Note: the PDK is modified. The flow below ran on IHP SG13G2 with a modified .lib file, in which the cells' delays, pin capacitances and power were randomly rescaled. The results are therefore not those of the original IHP SG13G2. The other PDK files (.lef, .gds, wire RC) are unchanged.

--- src/rtl/seq_mult_pkg.sv ---
// Shared types for the sequential shift-and-add multiplier.
// Latency: n/a (types only).
// Backpressure: n/a (types only).
package seq_mult_pkg;

    // Controller states: waiting, iterating partial products, result pulse.
    typedef enum logic [1:0] {
        S_IDLE = 2'd0,
        S_RUN  = 2'd1,
        S_DONE = 2'd2
    } state_t;

endpackage

--- src/rtl/mult_add_stage.sv ---
// N-bit adder with carry-out feeding the product-high register.
// Latency: purely combinational.
// Backpressure: none; the result follows the inputs.
module mult_add_stage #(
    parameter int N = 8
) (
    input  logic [N-1:0] hi,
    input  logic [N-1:0] addend,
    output logic [N-1:0] sum,
    output logic         c
);

    // Carry-in is always zero; the carry-out becomes the new top bit of Hi.
    assign {c, sum} = {1'b0, hi} + {1'b0, addend};

endmodule

--- src/rtl/seq_mult.sv ---
// Unsigned N x N -> 2N shift-and-add multiplier, one partial product per clock.
// Latency: accepting edge is cycle 0, N RUN cycles, Done pulses in cycle N+1.
// Backpressure: Start is honoured only while Ready=1 (IDLE or DONE); ignored in RUN.
module seq_mult
    import seq_mult_pkg::*;
#(
    parameter int N = 8
) (
    input  logic           Clock,
    input  logic           Reset,
    input  logic           Start,
    input  logic [N-1:0]   A,
    input  logic [N-1:0]   B,
    output logic           Ready,
    output logic           Done,
    output logic [2*N-1:0] P
);

    localparam int CW = $clog2(N + 1);

    state_t        state;
    state_t        state_nxt;
    logic [N-1:0]  areg;
    logic [N-1:0]  hi;
    logic [N-1:0]  lo;
    logic [CW-1:0] cnt;
    logic [N-1:0]  addend;
    logic [N-1:0]  sum;
    logic          c;
    logic          load;
    logic          step;
    logic          last;

    // The multiplicand is added only when the current multiplier bit is set.
    assign addend = lo[0] ? areg : '0;
    assign last   = (cnt == CW'(1));

    mult_add_stage #(
        .N(N)
    ) u_add (
        .hi    (hi),
        .addend(addend),
        .sum   (sum),
        .c     (c)
    );

    // State register; reset forces IDLE immediately, killing any operation.
    always_ff @(posedge Clock or posedge Reset) begin
        if (Reset) begin
            state <= S_IDLE;
        end else begin
            state <= state_nxt;
        end
    end

    // Next state and handshake outputs. RUN never looks at Start, so an
    // unknown Start while busy cannot disturb the operation.
    always_comb begin
        state_nxt = state;
        load      = 1'b0;
        step      = 1'b0;
        Ready     = 1'b0;
        Done      = 1'b0;
        case (state)
            S_IDLE: begin
                Ready = 1'b1;
                if (Start) begin
                    load      = 1'b1;
                    state_nxt = S_RUN;
                end
            end
            S_RUN: begin
                step = 1'b1;
                if (last) begin
                    state_nxt = S_DONE;
                end
            end
            S_DONE: begin
                Ready = 1'b1;
                Done  = 1'b1;
                if (Start) begin
                    load      = 1'b1;
                    state_nxt = S_RUN;
                end else begin
                    state_nxt = S_IDLE;
                end
            end
            default: begin
                state_nxt = S_IDLE;
            end
        endcase
    end

    // Operand capture, shift-add iteration and result register. P only
    // changes on the final iteration so the previous product stays visible
    // throughout RUN.
    always_ff @(posedge Clock or posedge Reset) begin
        if (Reset) begin
            areg <= '0;
            hi   <= '0;
            lo   <= '0;
            cnt  <= '0;
            P    <= '0;
        end else if (load) begin
            areg <= A;
            lo   <= B;
            hi   <= '0;
            cnt  <= CW'(N);
        end else if (step) begin
            hi  <= {c, sum[N-1:1]};
            lo  <= {sum[0], lo[N-1:1]};
            cnt <= cnt - CW'(1);
            if (last) begin
                P <= {c, sum, lo[N-1:1]};
            end
        end
    end

endmodule
--- config.mk ---
export PLATFORM = ihp-sg13g2
export DESIGN_NAME = seq_mult
export DESIGN_NICKNAME = d
export VERILOG_FILES = /design/src/rtl/seq_mult_pkg.sv /design/src/rtl/mult_add_stage.sv /design/src/rtl/seq_mult.sv
export SDC_FILE = /design/constraint.sdc
export NUM_CORES = 1
export LEC_CHECK = 0
export ABC_AREA = 1
export BUFFER_PORTS_ARGS = -buffer_cell sg13g2_buf_4
export CORE_ASPECT_RATIO = 1.75
export CORE_MARGIN = 25
export CORE_UTILIZATION = 40
export CTS_CLUSTER_SIZE = 5
export DETAILED_ROUTE_END_ITERATION = 16
export LIB_FILES = /design/modified/sg13g2_stdcell_typ_1p20V_25C.lib
export PLACE_DENSITY_LB_ADDON = 0.15
export SYNTH_ARGS = -nofsm -noshare
export SYNTH_HDL_FRONTEND = slang
export SYNTH_SLANG_ARGS = --single-unit
export TNS_END_PERCENT = 100
--- constraint.sdc ---
create_clock -name Clock -period 1.75 [get_ports Clock]
set_clock_uncertainty 0.1 [all_clocks]
set_input_delay 0.175 -clock Clock [delete_from_list [all_inputs] [get_ports Clock]]
set_output_delay 0.175 -clock Clock [all_outputs]
set_load 0.1 [all_outputs]
--- ihp-sg13g2_excerpts/config.mk ---
# Some lines of ihp-sg13g2/config.mk
# A value set with ?= is a default, which the design's own settings replace.
export DONT_USE_CELLS += \
sg13g2_lgcp_1 \
sg13g2_sighold \
sg13g2_slgcp_1 \
sg13g2_dfrbp_2
export MIN_ROUTING_LAYER    ?= Metal2
export MAX_ROUTING_LAYER    ?= Metal5
--- ihp-sg13g2_excerpts/tech.lef ---
# Some lines of ihp-sg13g2/lef/sg13g2_tech.lef
LAYER Metal2
  TYPE ROUTING ;
  DIRECTION VERTICAL ;
  PITCH 0.48 ;
  WIDTH 0.20 ;
END Metal2
LAYER Metal3
  TYPE ROUTING ;
  DIRECTION HORIZONTAL ;
  PITCH 0.42 ;
  WIDTH 0.20 ;
END Metal3
LAYER Metal4
  TYPE ROUTING ;
  DIRECTION VERTICAL ;
  PITCH 0.48 ;
  WIDTH 0.20 ;
END Metal4
LAYER Metal5
  TYPE ROUTING ;
  DIRECTION HORIZONTAL ;
  PITCH 0.42 ;
  WIDTH 0.20 ;
END Metal5
# Some lines of ihp-sg13g2/lef/sg13g2_stdcell.lef
SITE CoreSite
  CLASS CORE ;
  SIZE 0.48 BY 3.78 ;
END CoreSite
--- ihp-sg13g2_excerpts/setRC.tcl ---
# Some lines of ihp-sg13g2/setRC.tcl
# kohm/um and pF/um, for estimates until the routed wires are extracted.
set_layer_rc -layer Metal2 -resistance 2.53519E-03 -capacitance 1.69121E-04
set_layer_rc -layer Metal3 -resistance 1.54329E-03 -capacitance 1.82832E-04
set_layer_rc -layer Metal4 -resistance 6.31424E-04 -capacitance 1.66454E-04
set_layer_rc -layer Metal5 -resistance 6.84051E-04 -capacitance 8.57431E-05
set_wire_rc -signal -resistance 2.07259E-03 -capacitance 1.73072E-04
set_wire_rc -clock -resistance 2.48603E-03 -capacitance 1.44812E-04
--- ihp-sg13g2_excerpts/modified/cells.lib ---
/* modified .lib (not the original values) */
/* An excerpt, not the whole library; the values are the modified ones that the flow read. It holds,
   for a selection of cell families, the type with the most total area after synthesis of run 1.
   Some cells of the worst setup path after layout of run 1 are included. Delay tables are given for
   some arcs of that path, cut to the rows and columns near its slews and loads. Of an arc's
   conditions, only those that set its delay on the path are kept. The other tables are samples, cut
   to their first index points. Everything else is left out. */
/* /design/modified/sg13g2_stdcell_typ_1p20V_25C.lib (modified) */
library (sg13g2_stdcell_typ_1p20V_25C) {
  delay_model : table_lookup;
  capacitive_load_unit (1,pf);
  leakage_power_unit : "1pW";
  time_unit : "1ns";
  voltage_unit : "1V";
  nom_voltage : 1.2;
  power_lut_template (POWER_7x7ds1) {
    variable_1 : input_transition_time;
    variable_2 : total_output_net_capacitance;
  }
  lu_table_template (TIMING_DELAY_7x7ds1) {
    variable_1 : input_net_transition;
    variable_2 : total_output_net_capacitance;
  }
  power_lut_template (passive_POWER_7x1ds1) {
    variable_1 : input_transition_time;
  }
  cell (sg13g2_a21oi_1) {
    area : 9.072;
    cell_leakage_power : 58.3833;
    pin (Y) {
      direction : "output";
      function : "!((A1*A2)+B1)";
    }
    pin (A1) {
      direction : "input";
      capacitance : 0.0037674;
      rise_capacitance : 0.0037324;
      fall_capacitance : 0.0038024;
    }
    pin (A2) {
      direction : "input";
      capacitance : 0.00381186;
      rise_capacitance : 0.00386977;
      fall_capacitance : 0.00375395;
    }
    pin (B1) {
      direction : "input";
      capacitance : 0.00359786;
      rise_capacitance : 0.003686;
      fall_capacitance : 0.00350974;
    }
  }
  cell (sg13g2_a21oi_2) {
    area : 14.5152;
    pin (Y) {
      direction : "output";
      function : "!((A1*A2)+B1)";
      timing () {
        related_pin : "B1";
        timing_sense : negative_unate;
        timing_type : combinational;
        when : "(A1 * !A2)";
        cell_fall (TIMING_DELAY_7x7ds1) {
          index_1 ("0.0186, 0.0966, 0.174");
          index_2 ("0.001, 0.0468");
          values ( \
            "0.0224455, 0.082779", \
            "0.0441979, 0.134387", \
            "0.0557692, 0.172908" \
          );
        }
      }
    }
    pin (A1) {
      direction : "input";
      capacitance : 0.0072663;
      rise_capacitance : 0.00719764;
      fall_capacitance : 0.00733495;
    }
    pin (A2) {
      direction : "input";
      capacitance : 0.00760035;
      rise_capacitance : 0.0077142;
      fall_capacitance : 0.0074865;
    }
    pin (B1) {
      direction : "input";
      capacitance : 0.00705014;
      rise_capacitance : 0.00722706;
      fall_capacitance : 0.0068732;
    }
  }
  cell (sg13g2_buf_2) {
    area : 9.072;
    cell_leakage_power : 112.558;
    pin (X) {
      direction : "output";
      function : "A";
      timing () {
        related_pin : "A";
        timing_sense : positive_unate;
        timing_type : combinational;
        cell_rise (TIMING_DELAY_7x7ds1) {
          index_1 ("0.0186, 0.0966");
          index_2 ("0.001, 0.0468, 0.078");
          values ( \
            "0.0706461, 0.159015, 0.214158", \
            "0.117821, 0.207551, 0.262634" \
          );
        }
      }
    }
    pin (A) {
      direction : "input";
      capacitance : 0.0024621;
      rise_capacitance : 0.00250322;
      fall_capacitance : 0.00242099;
    }
  }
  cell (sg13g2_dfrbpq_1) {
    area : 48.9888;
    cell_leakage_power : 377.782;
    pin (Q) {
      direction : "output";
      function : "IQ";
    }
    pin (CLK) {
      direction : "input";
      capacitance : 0.00376676;
      rise_capacitance : 0.00403832;
      fall_capacitance : 0.00344995;
      internal_power () {
        rise_power (passive_POWER_7x1ds1) {
          index_1 ("0.0186, 0.0966");
          values ( \
            "0.0175644, 0.0169502" \
          );
        }
      }
    }
    pin (D) {
      direction : "input";
      capacitance : 0.00193068;
      rise_capacitance : 0.00191696;
      fall_capacitance : 0.00194442;
    }
    pin (RESET_B) {
      direction : "input";
      capacitance : 0.00691786;
      rise_capacitance : 0.00693136;
      fall_capacitance : 0.0069066;
    }
    ff (IQ,IQN) {
      clear : "RESET_B'";
      clocked_on : "CLK";
      next_state : "D";
    }
  }
  cell (sg13g2_dfrbpq_2) {
    area : 50.8032;
    pin (Q) {
      direction : "output";
      function : "IQ";
      timing () {
        related_pin : "CLK";
        timing_sense : non_unate;
        timing_type : rising_edge;
        cell_rise (TIMING_DELAY_7x7ds1) {
          index_1 ("0.0186, 0.0966");
          index_2 ("0.001, 0.0468");
          values ( \
            "0.211024, 0.301449", \
            "0.258335, 0.348749" \
          );
        }
      }
    }
    pin (CLK) {
      direction : "input";
      capacitance : 0.00377952;
      rise_capacitance : 0.00405154;
      fall_capacitance : 0.00346217;
    }
    pin (D) {
      direction : "input";
      capacitance : 0.00193566;
      rise_capacitance : 0.00192213;
      fall_capacitance : 0.00194921;
    }
    pin (RESET_B) {
      direction : "input";
      capacitance : 0.00697778;
      rise_capacitance : 0.00699187;
      fall_capacitance : 0.00696604;
    }
    ff (IQ,IQN) {
      clear : "RESET_B'";
      clocked_on : "CLK";
      next_state : "D";
    }
  }
  cell (sg13g2_inv_1) {
    area : 5.4432;
    cell_leakage_power : 34.0217;
    pin (Y) {
      direction : "output";
      function : "!(A)";
    }
    pin (A) {
      direction : "input";
      capacitance : 0.00275275;
      rise_capacitance : 0.00280243;
      fall_capacitance : 0.00270308;
    }
  }
  cell (sg13g2_inv_2) {
    area : 7.2576;
    pin (Y) {
      direction : "output";
      function : "!(A)";
      timing () {
        related_pin : "A";
        timing_sense : negative_unate;
        timing_type : combinational;
        cell_rise (TIMING_DELAY_7x7ds1) {
          index_1 ("0.0186, 0.0966");
          index_2 ("0.001, 0.0468");
          values ( \
            "0.0202064, 0.0952614", \
            "0.0380398, 0.143189" \
          );
        }
      }
    }
    pin (A) {
      direction : "input";
      capacitance : 0.00544788;
      rise_capacitance : 0.00554534;
      fall_capacitance : 0.00535042;
    }
  }
  cell (sg13g2_mux2_1) {
    area : 18.144;
    cell_leakage_power : 113.316;
    pin (X) {
      direction : "output";
      function : "(!S*A0)+(S*A1)";
      timing () {
        related_pin : "A0";
        timing_sense : positive_unate;
        timing_type : combinational;
        cell_rise (TIMING_DELAY_7x7ds1) {
          index_1 ("0.0186, 0.0966, 0.174");
          index_2 ("0.001, 0.0234");
          values ( \
            "0.125198, 0.23711", \
            "0.181476, 0.293915", \
            "0.219773, 0.333627" \
          );
        }
      }
      internal_power () {
        related_pin : "S";
        rise_power (POWER_7x7ds1) {
          index_1 ("0.0186, 0.0966, 0.174");
          index_2 ("0.001, 0.0234, 0.039");
          values ( \
            "0.00953061, 0.00993024, 0.00995911", \
            "0.0094347, 0.00981407, 0.00987539", \
            "0.00940194, 0.00970697, 0.00977165" \
          );
        }
      }
    }
    pin (A0) {
      direction : "input";
      capacitance : 0.00289177;
      rise_capacitance : 0.00293593;
      fall_capacitance : 0.0028476;
    }
    pin (A1) {
      direction : "input";
      capacitance : 0.00299999;
      rise_capacitance : 0.00304398;
      fall_capacitance : 0.00295601;
    }
    pin (S) {
      direction : "input";
      capacitance : 0.00525232;
      rise_capacitance : 0.00530045;
      fall_capacitance : 0.00520419;
    }
  }
  cell (sg13g2_nand2_1) {
    area : 7.2576;
    cell_leakage_power : 35.7481;
    pin (Y) {
      direction : "output";
      function : "!(A*B)";
      internal_power () {
        related_pin : "B";
        rise_power (POWER_7x7ds1) {
          index_1 ("0.0186, 0.0966");
          index_2 ("0.001, 0.0234, 0.039");
          values ( \
            "0.00276214, 0.00297105, 0.0029361", \
            "0.00254612, 0.00277829, 0.00278565" \
          );
        }
      }
    }
    pin (A) {
      direction : "input";
      capacitance : 0.00282821;
      rise_capacitance : 0.00286909;
      fall_capacitance : 0.00278734;
    }
    pin (B) {
      direction : "input";
      capacitance : 0.00291856;
      rise_capacitance : 0.00303411;
      fall_capacitance : 0.002803;
    }
  }
  cell (sg13g2_nand2_2) {
    area : 10.8864;
    pin (Y) {
      direction : "output";
      function : "!(A*B)";
      timing () {
        related_pin : "A";
        timing_sense : negative_unate;
        timing_type : combinational;
        cell_rise (TIMING_DELAY_7x7ds1) {
          index_1 ("0.0186, 0.0966");
          index_2 ("0.001, 0.0468");
          values ( \
            "0.0267827, 0.113568", \
            "0.0510532, 0.169451" \
          );
        }
      }
    }
    pin (A) {
      direction : "input";
      capacitance : 0.00547979;
      rise_capacitance : 0.00557054;
      fall_capacitance : 0.00538905;
    }
    pin (B) {
      direction : "input";
      capacitance : 0.00559887;
      rise_capacitance : 0.00583326;
      fall_capacitance : 0.00536447;
    }
  }
  cell (sg13g2_nor2_1) {
    area : 7.2576;
    cell_leakage_power : 43.1202;
    pin (Y) {
      direction : "output";
      function : "!(A+B)";
    }
    pin (A) {
      direction : "input";
      capacitance : 0.00434817;
      rise_capacitance : 0.00430742;
      fall_capacitance : 0.00438893;
    }
    pin (B) {
      direction : "input";
      capacitance : 0.00417426;
      rise_capacitance : 0.00427966;
      fall_capacitance : 0.00406884;
    }
  }
  cell (sg13g2_nor2_2) {
    area : 10.8864;
    pin (Y) {
      direction : "output";
      function : "!(A+B)";
      timing () {
        related_pin : "B";
        timing_sense : negative_unate;
        timing_type : combinational;
        cell_rise (TIMING_DELAY_7x7ds1) {
          index_1 ("0.0186, 0.0966");
          index_2 ("0.001, 0.0234");
          values ( \
            "0.0369625, 0.118187", \
            "0.061386, 0.158558" \
          );
        }
      }
    }
    pin (A) {
      direction : "input";
      capacitance : 0.00829875;
      rise_capacitance : 0.00823337;
      fall_capacitance : 0.00836413;
    }
    pin (B) {
      direction : "input";
      capacitance : 0.00801418;
      rise_capacitance : 0.0082241;
      fall_capacitance : 0.00780424;
    }
  }
  cell (sg13g2_o21ai_1) {
    area : 9.072;
    cell_leakage_power : 46.8568;
    pin (Y) {
      direction : "output";
      function : "!((A1+A2)*B1)";
      timing () {
        related_pin : "A1";
        timing_sense : negative_unate;
        timing_type : combinational;
        cell_rise (TIMING_DELAY_7x7ds1) {
          index_1 ("0.0186, 0.0966");
          index_2 ("0.001, 0.0234");
          values ( \
            "0.116973, 0.391347", \
            "0.16686, 0.448056" \
          );
        }
      }
    }
    pin (A1) {
      direction : "input";
      capacitance : 0.00455159;
      rise_capacitance : 0.00467664;
      fall_capacitance : 0.00442654;
    }
    pin (A2) {
      direction : "input";
      capacitance : 0.00450981;
      rise_capacitance : 0.00476218;
      fall_capacitance : 0.00425744;
    }
    pin (B1) {
      direction : "input";
      capacitance : 0.004333;
      rise_capacitance : 0.00445449;
      fall_capacitance : 0.00421151;
    }
  }
  cell (sg13g2_xor2_1) {
    area : 14.5152;
    cell_leakage_power : 73.9268;
    pin (X) {
      direction : "output";
      function : "(A^B)";
      timing () {
        related_pin : "B";
        timing_sense : positive_unate;
        timing_type : combinational;
        when : "!A";
        cell_rise (TIMING_DELAY_7x7ds1) {
          index_1 ("0.0186, 0.0966");
          index_2 ("0.001, 0.0234");
          values ( \
            "0.0771046, 0.209447", \
            "0.109361, 0.243941" \
          );
        }
      }
    }
    pin (A) {
      direction : "input";
      capacitance : 0.00563036;
      rise_capacitance : 0.00569738;
      fall_capacitance : 0.00556334;
    }
    pin (B) {
      direction : "input";
      capacitance : 0.0050329;
      rise_capacitance : 0.00511243;
      fall_capacitance : 0.00495336;
    }
  }
}
Results with the modified .lib:
# The excerpt's cells in the synthesized netlist of run 1
synth_cells_by_type:
  columns: ["lib_cell", "n", "area_um2"]
  rows:
  - ["dfrbpq_1", 46, 2253.5]
  - ["mux2_1", 15, 272.2]
  - ["nand2_1", 32, 232.2]
  - ["o21ai_1", 19, 172.4]
  - ["nand2_2", 13, 141.5]
  - ["a21oi_1", 14, 127.0]
  - ["inv_1", 23, 125.2]
  - ["nor2_1", 12, 87.1]
  - ["xor2_1", 6, 87.1]
  - ["buf_2", 4, 36.3]
  - ["nor2_2", 2, 21.8]
  - ["a21oi_2", 1, 14.5]
  - ["inv_2", 1, 7.3]
  - ["types not in the excerpt (8)", 32, 337.5]
  - ["all cells", 220, 3915.5]

# Cell delays on the worst setup path of the routed design of run 1
# With extracted wires. A load is pins plus wire; the timer also models wire resistance, so a delay can differ from the table's value at that load.
layout_launch:
  path_type: "register -> register"
  launch_clk_at_ns: 0.3076
layout_path_arcs:
  columns: ["lib_cell", "arc", "edges", "wire_delay_in_ns", "input_slew_ns", "fanout", "output_load_pF", "arc_delay_ns"]
  rows:
  - ["dfrbpq_2", "CLK -> Q", "rise -> rise", 0.0000, 0.0642, 6, 0.0267, 0.2892]
  - ["nand2_2", "A -> Y", "rise -> fall", 0.0003, 0.0825, 2, 0.0163, 0.1101]
  - ["nor2_2", "B -> Y", "fall -> rise", 0.0003, 0.0886, 2, 0.0130, 0.1101]
  - ["a21oi_2", "B1 -> Y", "rise -> fall", 0.0002, 0.0936, 2, 0.0081, 0.0572]
  - ["inv_2", "A -> Y", "fall -> rise", 0.0000, 0.0584, 1, 0.0070, 0.0412]
  - ["nand2_2", "A -> Y", "rise -> fall", 0.0000, 0.0320, 1, 0.0059, 0.0558]
  - ["nand2_2", "A -> Y", "fall -> rise", 0.0000, 0.0518, 2, 0.0093, 0.0551]
  - ["nand2_2", "A -> Y", "rise -> fall", 0.0001, 0.0455, 1, 0.0074, 0.0656]
  - ["nand2_2", "A -> Y", "fall -> rise", 0.0001, 0.0562, 2, 0.0093, 0.0570]
  - ["nand2_2", "A -> Y", "rise -> fall", 0.0000, 0.0612, 1, 0.0064, 0.0686]
  - ["nand2_2", "A -> Y", "fall -> rise", 0.0001, 0.0550, 2, 0.0090, 0.0559]
  - ["nand2_2", "A -> Y", "rise -> fall", 0.0001, 0.0701, 1, 0.0059, 0.0703]
  - ["nand2_2", "A -> Y", "fall -> rise", 0.0000, 0.0571, 2, 0.0117, 0.0627]
  - ["nand2_2", "A -> Y", "rise -> fall", 0.0001, 0.0515, 1, 0.0062, 0.0640]
  - ["nand2_2", "A -> Y", "fall -> rise", 0.0001, 0.0579, 2, 0.0102, 0.0597]
  - ["xor2_1", "B -> X", "rise -> rise", 0.0001, 0.0720, 2, 0.0081, 0.1414]
  - ["nand2_1", "A -> Y", "rise -> fall", 0.0000, 0.1009, 1, 0.0039, 0.0893]
  - ["nand2_1", "A -> Y", "fall -> rise", 0.0000, 0.0630, 1, 0.0046, 0.0616]
layout_path_end:
  t_arrival_ns: 1.8240
  required_time_ns: 1.8120
  slack_ns: -0.0121

Results with the modified .lib:
==> metrics.md, run 1 <==
| Metric | Value |
|---|---|
| Tap Cells | `0` |
| Final core occ | `0.518` |
| Seq pwr share | `0.546` |
| Net count, final | `325` |
| Critical-path cell list | `nand2_2 -> nor2_2 -> a21oi_2 -> inv_2 -> nand2_2 -> nand2_2 -> nand2_2 -> nand2_2 -> nand2_2 -> nand2_2 -> nand2_2 -> nand2_2 -> nand2_2 -> nand2_2 -> xor2_1 -> nand2_1 -> nand2_1` |
| CP arrival | `1.82 ns` |
| Max Clk Rate | `568 MHz` |
| CP endpoint kind | `flip-flop` |
| Reg-to-Reg End | `P[14]$_DFFE_PP0P_` |
| Worst reg2reg setup slack | `-0.01 ns` |
| Reg-to-Reg Start | `lo[0]$_DFFE_PP0P_` |
| H-tree depth | `3` |
| Die X | `125 um` |
| Final hold vios | `0` |
| Cell area after placement | `4670 um2` |
| Worst setup SP type | `flip-flop` |
| Logic pwr share | `0.362` |
| DR DRC count | `0` |
| Final Cycle Share | `1.01` |
| Final Non-Filler Cells | `306` |
| Most frequent cells in the layout | `buf_4, dfrbpq_1, buf_1` |
| Root Driver | `buf_4` |
| Max-fanout violation count | `0` |
| First-pass GRT wire length | `11300 um` |
| Critical path type | `reg2reg` |
| Internal Power | `4.72 mW` |
| Commonest non-fill, non-tap cell in the layout | `buf_4` |
| CORE AREA | `9500 um2` |
| Starting DRT DRC Count | `49` |
| Synth Register Bits | `46` |
| Ant diodes | `0` |
| Gp weighted congestion | `0.495` |
| Clock sinks | `46` |
| GRT Total Usage | `0.0463` |
| Share of layout cells above drive strength 1 | `0.265` |
| Synth cell types | `21` |
| Boundary Pins | `37` |
| Site Rows | `34` |
| Num CTS Buffers | `9` |
| DP HPWL | `5480 um` |
| Final-report setup violation count | `2` |
| Buffers on Ports | `36` |
| GRT Residual Overflow | `0` |
| Metal4 WL | `141 um` |
| Post-synth top area cell | `dfrbpq_1` |
| Chip height | `181 um` |
| Hold endpoint | `areg[7]$_DFFE_PP0P_` |
| Area contributors post-synth | `dfrbpq_1, mux2_1, nand2_1` |
| Worst EP required | `1.81 ns` |
| Number of fill cells | `538` |
| Failing checks | `negative setup slack` |
| Syn Area/Cell | `17.8 um2` |
| Drt via density | `5.32` |
| Reg clk slew, reported paths | `0.06 ns` |
| First-pass DRT Iterations | `4` |
| Mapped Nets | `239` |
| Total negative slack | `-0.0202 ns` |
| Area delta synth->final | `25.7%` |
| Hold_buf cts | `0` |
| Mapped Cells | `220` |
| Seq/Total Area, Yosys | `0.576` |
| Synth warnings | `1` |
| CTS tree | `built` |
| Relative slew slack | `0.863` |
| Slew @ Worst Pin | `0.343 ns` |
| Leak | `195 nW` |
| Yosys top cell area share | `0.576` |
| Initial antenna violation count | `0` |
| Die area | `22600 um2` |
| Hold depth | `2` |
| Bufs on Longest Clock Path | `2` |
| Slowest CP cell | `dfrbpq_2` |
| Most numerous cell on the critical path | `nand2_2` |
| Hold_sp | `A[7]` |
| Worst IR drop on VDD | `19100 uV` |
| P_sw | `1.86 mW` |
| Post-DRT Antenna Nets | `0` |
| Tot Pwr | `6.58 mW` |
| Setup WS post-layout | `-0.0121 ns` |
| Largest net degree at the start of global routing | `9` |
| DRT Wirelength | `7080 um` |
| Clock power share | `0.092` |
| Design Area, Final | `4920 um2` |
| Max Cap Viol | `0` |
| Pins Over Slew Limit | `0` |
| Period minus WS final | `1.76 ns` |
| Setup WS pre-CTS | `-0.0957 ns` |
| Metal2 WL | `4070 um` |
| Critical Path Max Stage Delay | `0.29 ns` |
| CP Max Fanout | `6` |
| Mapped cell area | `3920 um2` |
| RSZ-0062 raised after global routing | `true` |
| Status | `finished with violations` |
| WL/cell | `23.1 um` |
| WL Metal3 | `2870 um` |
| Clock Latency Late Sink | `0.31 ns` |
| WHS | `0.0449 ns` |
| Inst Count DP | `287` |
| Initial Utilization | `0.412` |
| PD cells | `1340 nW/um2` |
| Path depth of the worst reg2reg path | `17` |
| Via count | `1629` |
| Vias in the first global route | `1716` |
| Worst Hold Class | `in2reg` |
| Sw frac | `0.283` |
-- layer usage --
layer,GRT usage,share of wire,vias to the layer above
Metal4,0,0.020,0
Metal1,-,-,916
Metal5,0,0,-
Metal2,0.131,0.57,688
Metal3,0.0625,0.41,25
-- how the worst max path moves through the flow --
| stage | to | depth (start not counted) | slack, ns | startpoint |
|---|---|---|---|---|
| final | P[14]$_DFFE_PP0P_ | 17 | -0.01 | lo[0]$_DFFE_PP0P_ |
| after global routing | P[14]$_DFFE_PP0P_ | 17 | -0.19 | lo[0]$_DFFE_PP0P_ |
| after CTS | P[14]$_DFFE_PP0P_ | 17 | -0.01 | lo[0]$_DFFE_PP0P_ |
| after detailed placement | hi[6]$_DFFE_PP0P_ | 13 | -0.1 | lo[0]$_DFFE_PP0P_ |
| after global placement | P[14]$_DFFE_PP0P_ | 13 | -0.06 | lo[0]$_DFFE_PP0P_ |
| after floorplan | P[14]$_DFFE_PP0P_ | 17 | 0.007 | lo[0]$_DFFE_PP0P_ |
-- synthesized netlist by cell type (all sizes together) --
cell type and instances:
xor2 6, mux2 15, o21ai 19, buf 7
xnor2 4, a21oi 15, nand4 1, nand2 45
nor2b 7, nand3 6, nor2 14, nor3 2
a21o 8, dfrbpq 46, inv 24, nand2b 1
-- flip-flops by register name, summed over array words and instances, names as in the netlist --
register and count:
state 2, areg 8, hi 8, cnt 4
P 16, lo 8
-- power by group through the flow --
| stage | Sequential [mW] | Combinational (mW) | Clock, mW |
|---|---|---|---|
| detailed placement | 3.63 | 2.33 | 0 |
| CTS | 3.60 | 2.38 | 0.627 |
| finish | 3.59 | 2.38 | 0.609 |
| floorplan | 4.14 | 1.09 | 0 |
| global route | 3.64 | 2.59 | 0.662 |
| global placement | 3.63 | 2.31 | 0 |
-- worst max-delay path: cells and delay by family, from the launching register on --
kind | cells | cell delay [ns]
AO/OA/AOI/OAI | 1 | 0.06
XOR/XNOR | 1 | 0.14
buffers and inverters | 1 | 0.04
flip-flops | 1 | 0.29
AND/OR/NAND/NOR | 14 | 1.00
-- logic make-up after synthesis --
group | Yosys count | synth area share
mux | 15 | 0.0695
buf+inv | 31 | 0.0487
flops | 46 | 0.576
simple gates | 76 | 0.163
compound gates | 42 | 0.106
xor+xnor | 10 | 0.0371
-- final cells by class --
cell class	count	area, um2	share of cell area
inverter	24	138	0.0280
multi-input combinational	143	1480	0.301
sequential	46	2260	0.459
clock buffer	11	160	0.0324
timing repair buffer	82	884	0.180
-- timing repair --
item | 4_1_cts | 5_1_grt
gates resized for setup | 6 | 5
setup endpoints to repair | 8 | 14
setup buffers | 7 | 3
pin swaps | 0 | 4
Power figures use the tool's default switching activity.
==> inputs of run 2 (changes only) <==
--- a/config.mk
+++ b/config.mk
@@ -14,6 +14,7 @@
 export DETAILED_ROUTE_END_ITERATION = 16
 export LIB_FILES = /design/modified/sg13g2_stdcell_typ_1p20V_25C.lib
 export PLACE_DENSITY_LB_ADDON = 0.15
+export SKIP_CTS_REPAIR_TIMING = 1
 export SYNTH_ARGS = -nofsm -noshare
 export SYNTH_HDL_FRONTEND = slang
 export SYNTH_SLANG_ARGS = --single-unit
Results with the modified .lib:
==> run 2 against run 1 <==
Compared with the run above:
- the flow still finishes with violations (negative setup slack)
- largest power group unchanged
- setup slack worse by 0.0094 ns
- total power down 0.72%
- highest routed layer unchanged
- largest cell class unchanged
- final cell count down 2.6%
==> metrics.md, run 2 (same netlist as run 1, synthesis figures left out) <==
| Metric | Value |
|---|---|
| Biggest register | `P` |
| Initial Utilization | `0.412` |
| Vias in the first global route | `1702` |
| Drt via density | `5.33` |
| CP Max Fanout | `6` |
| Most numerous cell on the critical path | `nand2_2` |
| Critical path type | `reg2reg` |
| Leak | `197 nW` |
| Net count, final | `317` |
| Max Cap Viol | `0` |
| Critical Path Max Stage Delay | `0.29 ns` |
| Bufs on Longest Clock Path | `2` |
| Metal4 WL | `92 um` |
| Via count | `1587` |
| Metal2 WL | `4060 um` |
| Status | `finished with violations` |
| Period minus WS final | `1.77 ns` |
| Clock sinks | `46` |
| WL Metal3 | `2840 um` |
| Commonest non-fill, non-tap cell in the layout | `buf_4` |
| Sw frac | `0.284` |
| Starting DRT DRC Count | `50` |
| Setup WS post-layout | `-0.0215 ns` |
| Cell area after placement | `4670 um2` |
| Seq pwr share | `0.550` |
| Final Cycle Share | `1.01` |
| Internal Power | `4.68 mW` |
| Final-report setup violation count | `3` |
| Pins Over Slew Limit | `0` |
| Clock Latency Late Sink | `0.31 ns` |
| Design Area, Final | `4860 um2` |
| Most frequent cells in the layout | `buf_4, dfrbpq_1, nand2_1` |
| Tap Cells | `0` |
| Relative slew slack | `0.865` |
| FF+latch area | `2260 um2` |
| Reg clk slew, reported paths | `0.06 ns` |
| Chip height | `181 um` |
| Area delta synth->final | `24.1%` |
| PD cells | `1340 nW/um2` |
| Clock power share | `0.093` |
| DR DRC count | `0` |
| Max reg flops | `16` |
| Number of fill cells | `545` |
| Worst Hold Class | `in2reg` |
| Worst setup SP type | `flip-flop` |
| CP arrival | `1.83 ns` |
| Final Non-Filler Cells | `298` |
| Die area | `22600 um2` |
| Root Driver | `buf_4` |
| GRT Total Usage | `0.0458` |
| Boundary Pins | `37` |
| Buffers on Ports | `36` |
| Gp weighted congestion | `0.495` |
| Failing checks | `negative setup slack` |
| Slew @ Worst Pin | `0.339 ns` |
| Hold depth | `2` |
| First-pass DRT Iterations | `4` |
| Path depth of the worst reg2reg path | `17` |
| DRT Wirelength | `6990 um` |
| RSZ-0062 raised after global routing | `true` |
| Final hold vios | `0` |
| Initial antenna violation count | `0` |
| Num CTS Buffers | `9` |
| Max-fanout violation count | `0` |
| Share of layout cells above drive strength 1 | `0.268` |
| CP endpoint kind | `flip-flop` |
| Total negative slack | `-0.0410 ns` |
| Slowest CP cell | `dfrbpq_2` |
| Max Clk Rate | `564 MHz` |
| Site Rows | `34` |
| CORE AREA | `9500 um2` |
| DP HPWL | `5480 um` |
| Tot Pwr | `6.54 mW` |
| Inst Count DP | `287` |
| Largest net degree at the start of global routing | `9` |
| Worst IR drop on VDD | `19100 uV` |
| H-tree depth | `3` |
| First-pass GRT wire length | `11200 um` |
| P_sw | `1.86 mW` |
| Critical-path cell list | `nand2_2 -> nor2_2 -> a21oi_2 -> inv_2 -> nand2_2 -> nand2_2 -> nand2_2 -> nand2_2 -> nand2_2 -> nand2_2 -> nand2_2 -> nand2_2 -> nand2_2 -> nand2_2 -> xor2_1 -> nand2_1 -> nand2_1` |
| Multi-input logic area | `1480 um2` |
| Post-DRT Antenna Nets | `0` |
| WL/cell | `23.5 um` |
| CTS tree | `built` |
| Ant diodes | `0` |
| Logic pwr share | `0.357` |
| Worst EP required | `1.81 ns` |
| Die X | `125 um` |
| GRT Residual Overflow | `0` |
==> run 2: cell count changes in the layout (fill, tap and decap cells not counted) <==
cell,change
buf_1,-7
buf_2,-1
==> run 2: cell type report <==
class | count | area share
clock buffer | 11 | 0.0328
timing repair buffer | 74 | 0.169
inverter | 24 | 0.0284
multi-input combinational | 143 | 0.305
sequential | 46 | 0.464
==> run 2: critical path, delay by kind of cell (launching register included) <==
family / cells / cell delay, ns
buf+inv: 1 / 0.04
compound gates: 1 / 0.06
flops: 1 / 0.29
xor+xnor: 1 / 0.14
simple gates: 14 / 1.01
==> run 2: stage by stage <==
stage | setup slack [ns] | hold slack, ns | util
final | -0.0215 | 0.0444 | 0.512
after global routing | -0.189 | 0.0120 | 0.512
after CTS | -0.138 | 0.0274 | 0.508
after detailed placement | -0.0957 | 0.279 | 0.492
after global placement | -0.0643 | 0.274 | 0.492
after floorplan | 0.00736 | 0.263 | -
==> run 2: routing by layer <==
metal	up-vias	track usage	share of wire
Metal5	-	0	0
Metal4	0	0	0.013
Metal3	17	0.0626	0.41
Metal2	671	0.128	0.58
Metal1	899	-	-
==> run 2: final timing paths <==
| check | start | slack [ns] | to |
|---|---|---|---|
| worst max register to register | lo[0]$_DFFE_PP0P_ | -0.02 | P[14]$_DFFE_PP0P_ |
| worst min register to register | lo[1]$_DFFE_PP0P_ | 0.30 | lo[1]$_DFFE_PP0P_ |
| worst min-delay path | A[7] | 0.04 | areg[7]$_DFFE_PP0P_ |
| max in group asynchronous | Reset | 0.99 | P[4]$_DFFE_PP0P_ |
| min in group asynchronous | Reset | 0.09 | hi[3]$_DFFE_PP0P_ |
| worst max-delay path | lo[0]$_DFFE_PP0P_ | -0.02 | P[14]$_DFFE_PP0P_ |
==> run 2: power by group through the flow <==
stage / Combinational [mW] / Sequential (mW) / Clock [mW]
after floorplan: 1.09 / 4.14 / 0
after global placement: 2.31 / 3.63 / 0
after detailed placement: 2.33 / 3.63 / 0
after CTS: 2.33 / 3.59 / 0.627
after global routing: 2.53 / 3.64 / 0.662
final: 2.33 / 3.59 / 0.609
==> inputs of run 3 (changes only) <==
--- a/config.mk
+++ b/config.mk
@@ -12,8 +12,10 @@
 export CORE_UTILIZATION = 40
 export CTS_CLUSTER_SIZE = 5
 export DETAILED_ROUTE_END_ITERATION = 16
+export GPL_TIMING_DRIVEN = 0
 export LIB_FILES = /design/modified/sg13g2_stdcell_typ_1p20V_25C.lib
-export PLACE_DENSITY_LB_ADDON = 0.15
+export PLACE_DENSITY_LB_ADDON = 0.3
+export RECOVER_POWER = 50
 export SKIP_CTS_REPAIR_TIMING = 1
 export SYNTH_ARGS = -nofsm -noshare
 export SYNTH_HDL_FRONTEND = slang
Results with the modified .lib:
==> run 3 against run 2 <==
Compared with the run above:
- the run still ends with negative setup slack unresolved
- maximum frequency down 8.1%
- non-clock buffer count down 1
- critical path depth unchanged
- combinational power up 5%
==> metrics.md, run 3 (same netlist as run 1, synthesis figures left out) <==
| Metric | Value |
|---|---|
| Critical path type | `reg2reg` |
| Slowest CP cell | `dfrbpq_2` |
| Most numerous cell on the critical path | `nand2_2` |
| First-pass DRT Iterations | `4` |
| Internal Power | `4.74 mW` |
| Drt via density | `5.73` |
| CP endpoint kind | `flip-flop` |
| Vias in the first global route | `1770` |
| DR DRC count | `0` |
| PD cells | `1350 nW/um2` |
| Root Driver | `buf_4` |
| Initial antenna violation count | `0` |
| Stages on worst setup path | `17` |
| Bufs on Longest Clock Path | `2` |
| Clock Latency Late Sink | `0.31 ns` |
| Crit path max-delay family | `simple AND/OR/NAND/NOR gates` |
| CTS tree | `built` |
| Cell area after placement | `4570 um2` |
| Hold depth | `2` |
| Final hold vios | `0` |
| Most frequent cells in the layout | `buf_4, dfrbpq_1, nand2_1` |
| Clock sinks | `46` |
| Worst IR drop on VDD | `31100 uV` |
| Max Cap Viol | `0` |
| GRT Residual Overflow | `0` |
| Critical Path Max Stage Delay | `0.31 ns` |
| P_sw | `1.92 mW` |
| Metal2 WL | `4440 um` |
| Chip height | `181 um` |
| Site Rows | `34` |
| CP arrival | `2.00 ns` |
| Max-fanout violation count | `0` |
| Critical-path cell list | `nand2_2 -> nor2_2 -> a21oi_2 -> inv_2 -> nand2_2 -> nand2_2 -> nand2_2 -> nand2_2 -> nand2_2 -> nand2_2 -> nand2_2 -> nand2_2 -> nand2_2 -> nand2_2 -> xor2_1 -> nand2_1 -> nand2_1` |
| Metal4 WL | `199 um` |
| Tap Cells | `0` |
| Setup WS post-layout | `-0.177 ns` |
| Path depth of the worst reg2reg path | `17` |
| Commonest non-fill, non-tap cell in the layout | `buf_4` |
| Logic pwr share | `0.368` |
| Share of layout cells above drive strength 1 | `0.276` |
| Final core occ | `0.519` |
| Relative slew slack | `0.789` |
| Die area | `22600 um2` |
| Status | `finished with violations` |
| Buffers on Ports | `36` |
| First-pass GRT wire length | `11700 um` |
| Period minus WS final | `1.93 ns` |
| CORE AREA | `9500 um2` |
| Slew @ Worst Pin | `0.529 ns` |
| Boundary Pins | `37` |
| Net count, final | `316` |
| Initial Utilization | `0.412` |
| Final-report setup violation count | `8` |
| WL/cell | `25.7 um` |
| Number of fill cells | `539` |
| GRT Total Usage | `0.0478` |
| CP Max Fanout | `5` |
| Final Cycle Share | `1.10` |
| DRT Wirelength | `7640 um` |
| Starting DRT DRC Count | `81` |
| Gp weighted congestion | `0.492` |
| Design Area, Final | `4930 um2` |
| Failing checks | `negative setup slack` |
| Max reg flops | `16` |
| H-tree depth | `3` |
| Die X | `125 um` |
| CP Buf/Inv Count | `1` |
| Pins Over Slew Limit | `0` |
| Largest net degree at the start of global routing | `9` |
| DP HPWL | `5880 um` |
| WL Metal3 | `3000 um` |
| Seq pwr share | `0.539` |
| Num CTS Buffers | `9` |
| Clock power share | `0.093` |
| Max Clk Rate | `519 MHz` |
| Worst Hold Class | `in2reg` |
| Biggest register | `P` |
| Worst setup SP type | `flip-flop` |
| Reg clk slew, reported paths | `0.07 ns` |
| Via count | `1702` |
| Total negative slack | `-0.973 ns` |
| Sw frac | `0.288` |
| Ant diodes | `0` |
| Worst EP required | `1.82 ns` |
| Leak | `196 nW` |
| RSZ-0062 raised after global routing | `true` |
| Area delta synth->final | `25.9%` |
| Post-DRT Antenna Nets | `0` |
-- run 3: worst paths after layout --
path | from | end | slack (ns)
max in group asynchronous | Reset | lo[3]$_DFFE_PP0P_ | 0.62
setup / recovery | lo[0]$_DFFE_PP0P_ | P[14]$_DFFE_PP0P_ | -0.18
hold / removal | A[6] | areg[6]$_DFFE_PP0P_ | 0.04
hold reg to reg | P[14]$_DFFE_PP0P_ | P[14]$_DFFE_PP0P_ | 0.30
setup reg to reg | lo[0]$_DFFE_PP0P_ | P[14]$_DFFE_PP0P_ | -0.18
min in group asynchronous | Reset | hi[4]$_DFFE_PP0P_ | 0.43
-- run 3: metrics by stage --
step | instances | setup slack, ns | hold slack (ns) | power, mW
detailed placement | 273 | -0.462 | 0.278 | 5.91
global placement | 256 | -0.168 | 0.273 | 5.81
finish | 297 | -0.177 | 0.0368 | 6.65
global route | 297 | -0.301 | 0.0123 | 6.90
CTS | 284 | -0.495 | 0.0260 | 6.50
floorplan | 220 | 0.00736 | 0.263 | 5.24
-- run 3: routing by layer --
layer | vias up | share of wire | global-route usage
Metal5 | - | 0 | 0
Metal1 | 906 | - | -
Metal2 | 773 | 0.58 | 0.132
Metal4 | 0 | 0.026 | 0.00223
Metal3 | 23 | 0.39 | 0.0650
-- run 3: layout make-up --
cell class	count	area (um2)	area share
Sequential cell	46	2260	0.457
Multi-Input combinational cell	143	1490	0.302
Timing Repair Buffer	66	813	0.165
Clock buffer	11	160	0.0324
Inverter	24	136	0.0276
Buffer	7	76.2	0.0155
-- run 3: power groups by stage --
stage	clock network, mW	registers, mW	logic [mW]
2_1_floorplan	0	4.14	1.09
6_report	0.619	3.58	2.45
3_3_place_gp	0	3.61	2.20
5_1_grt	0.662	3.62	2.62
4_1_cts	0.626	3.58	2.30
3_5_place_dp	0	3.62	2.29
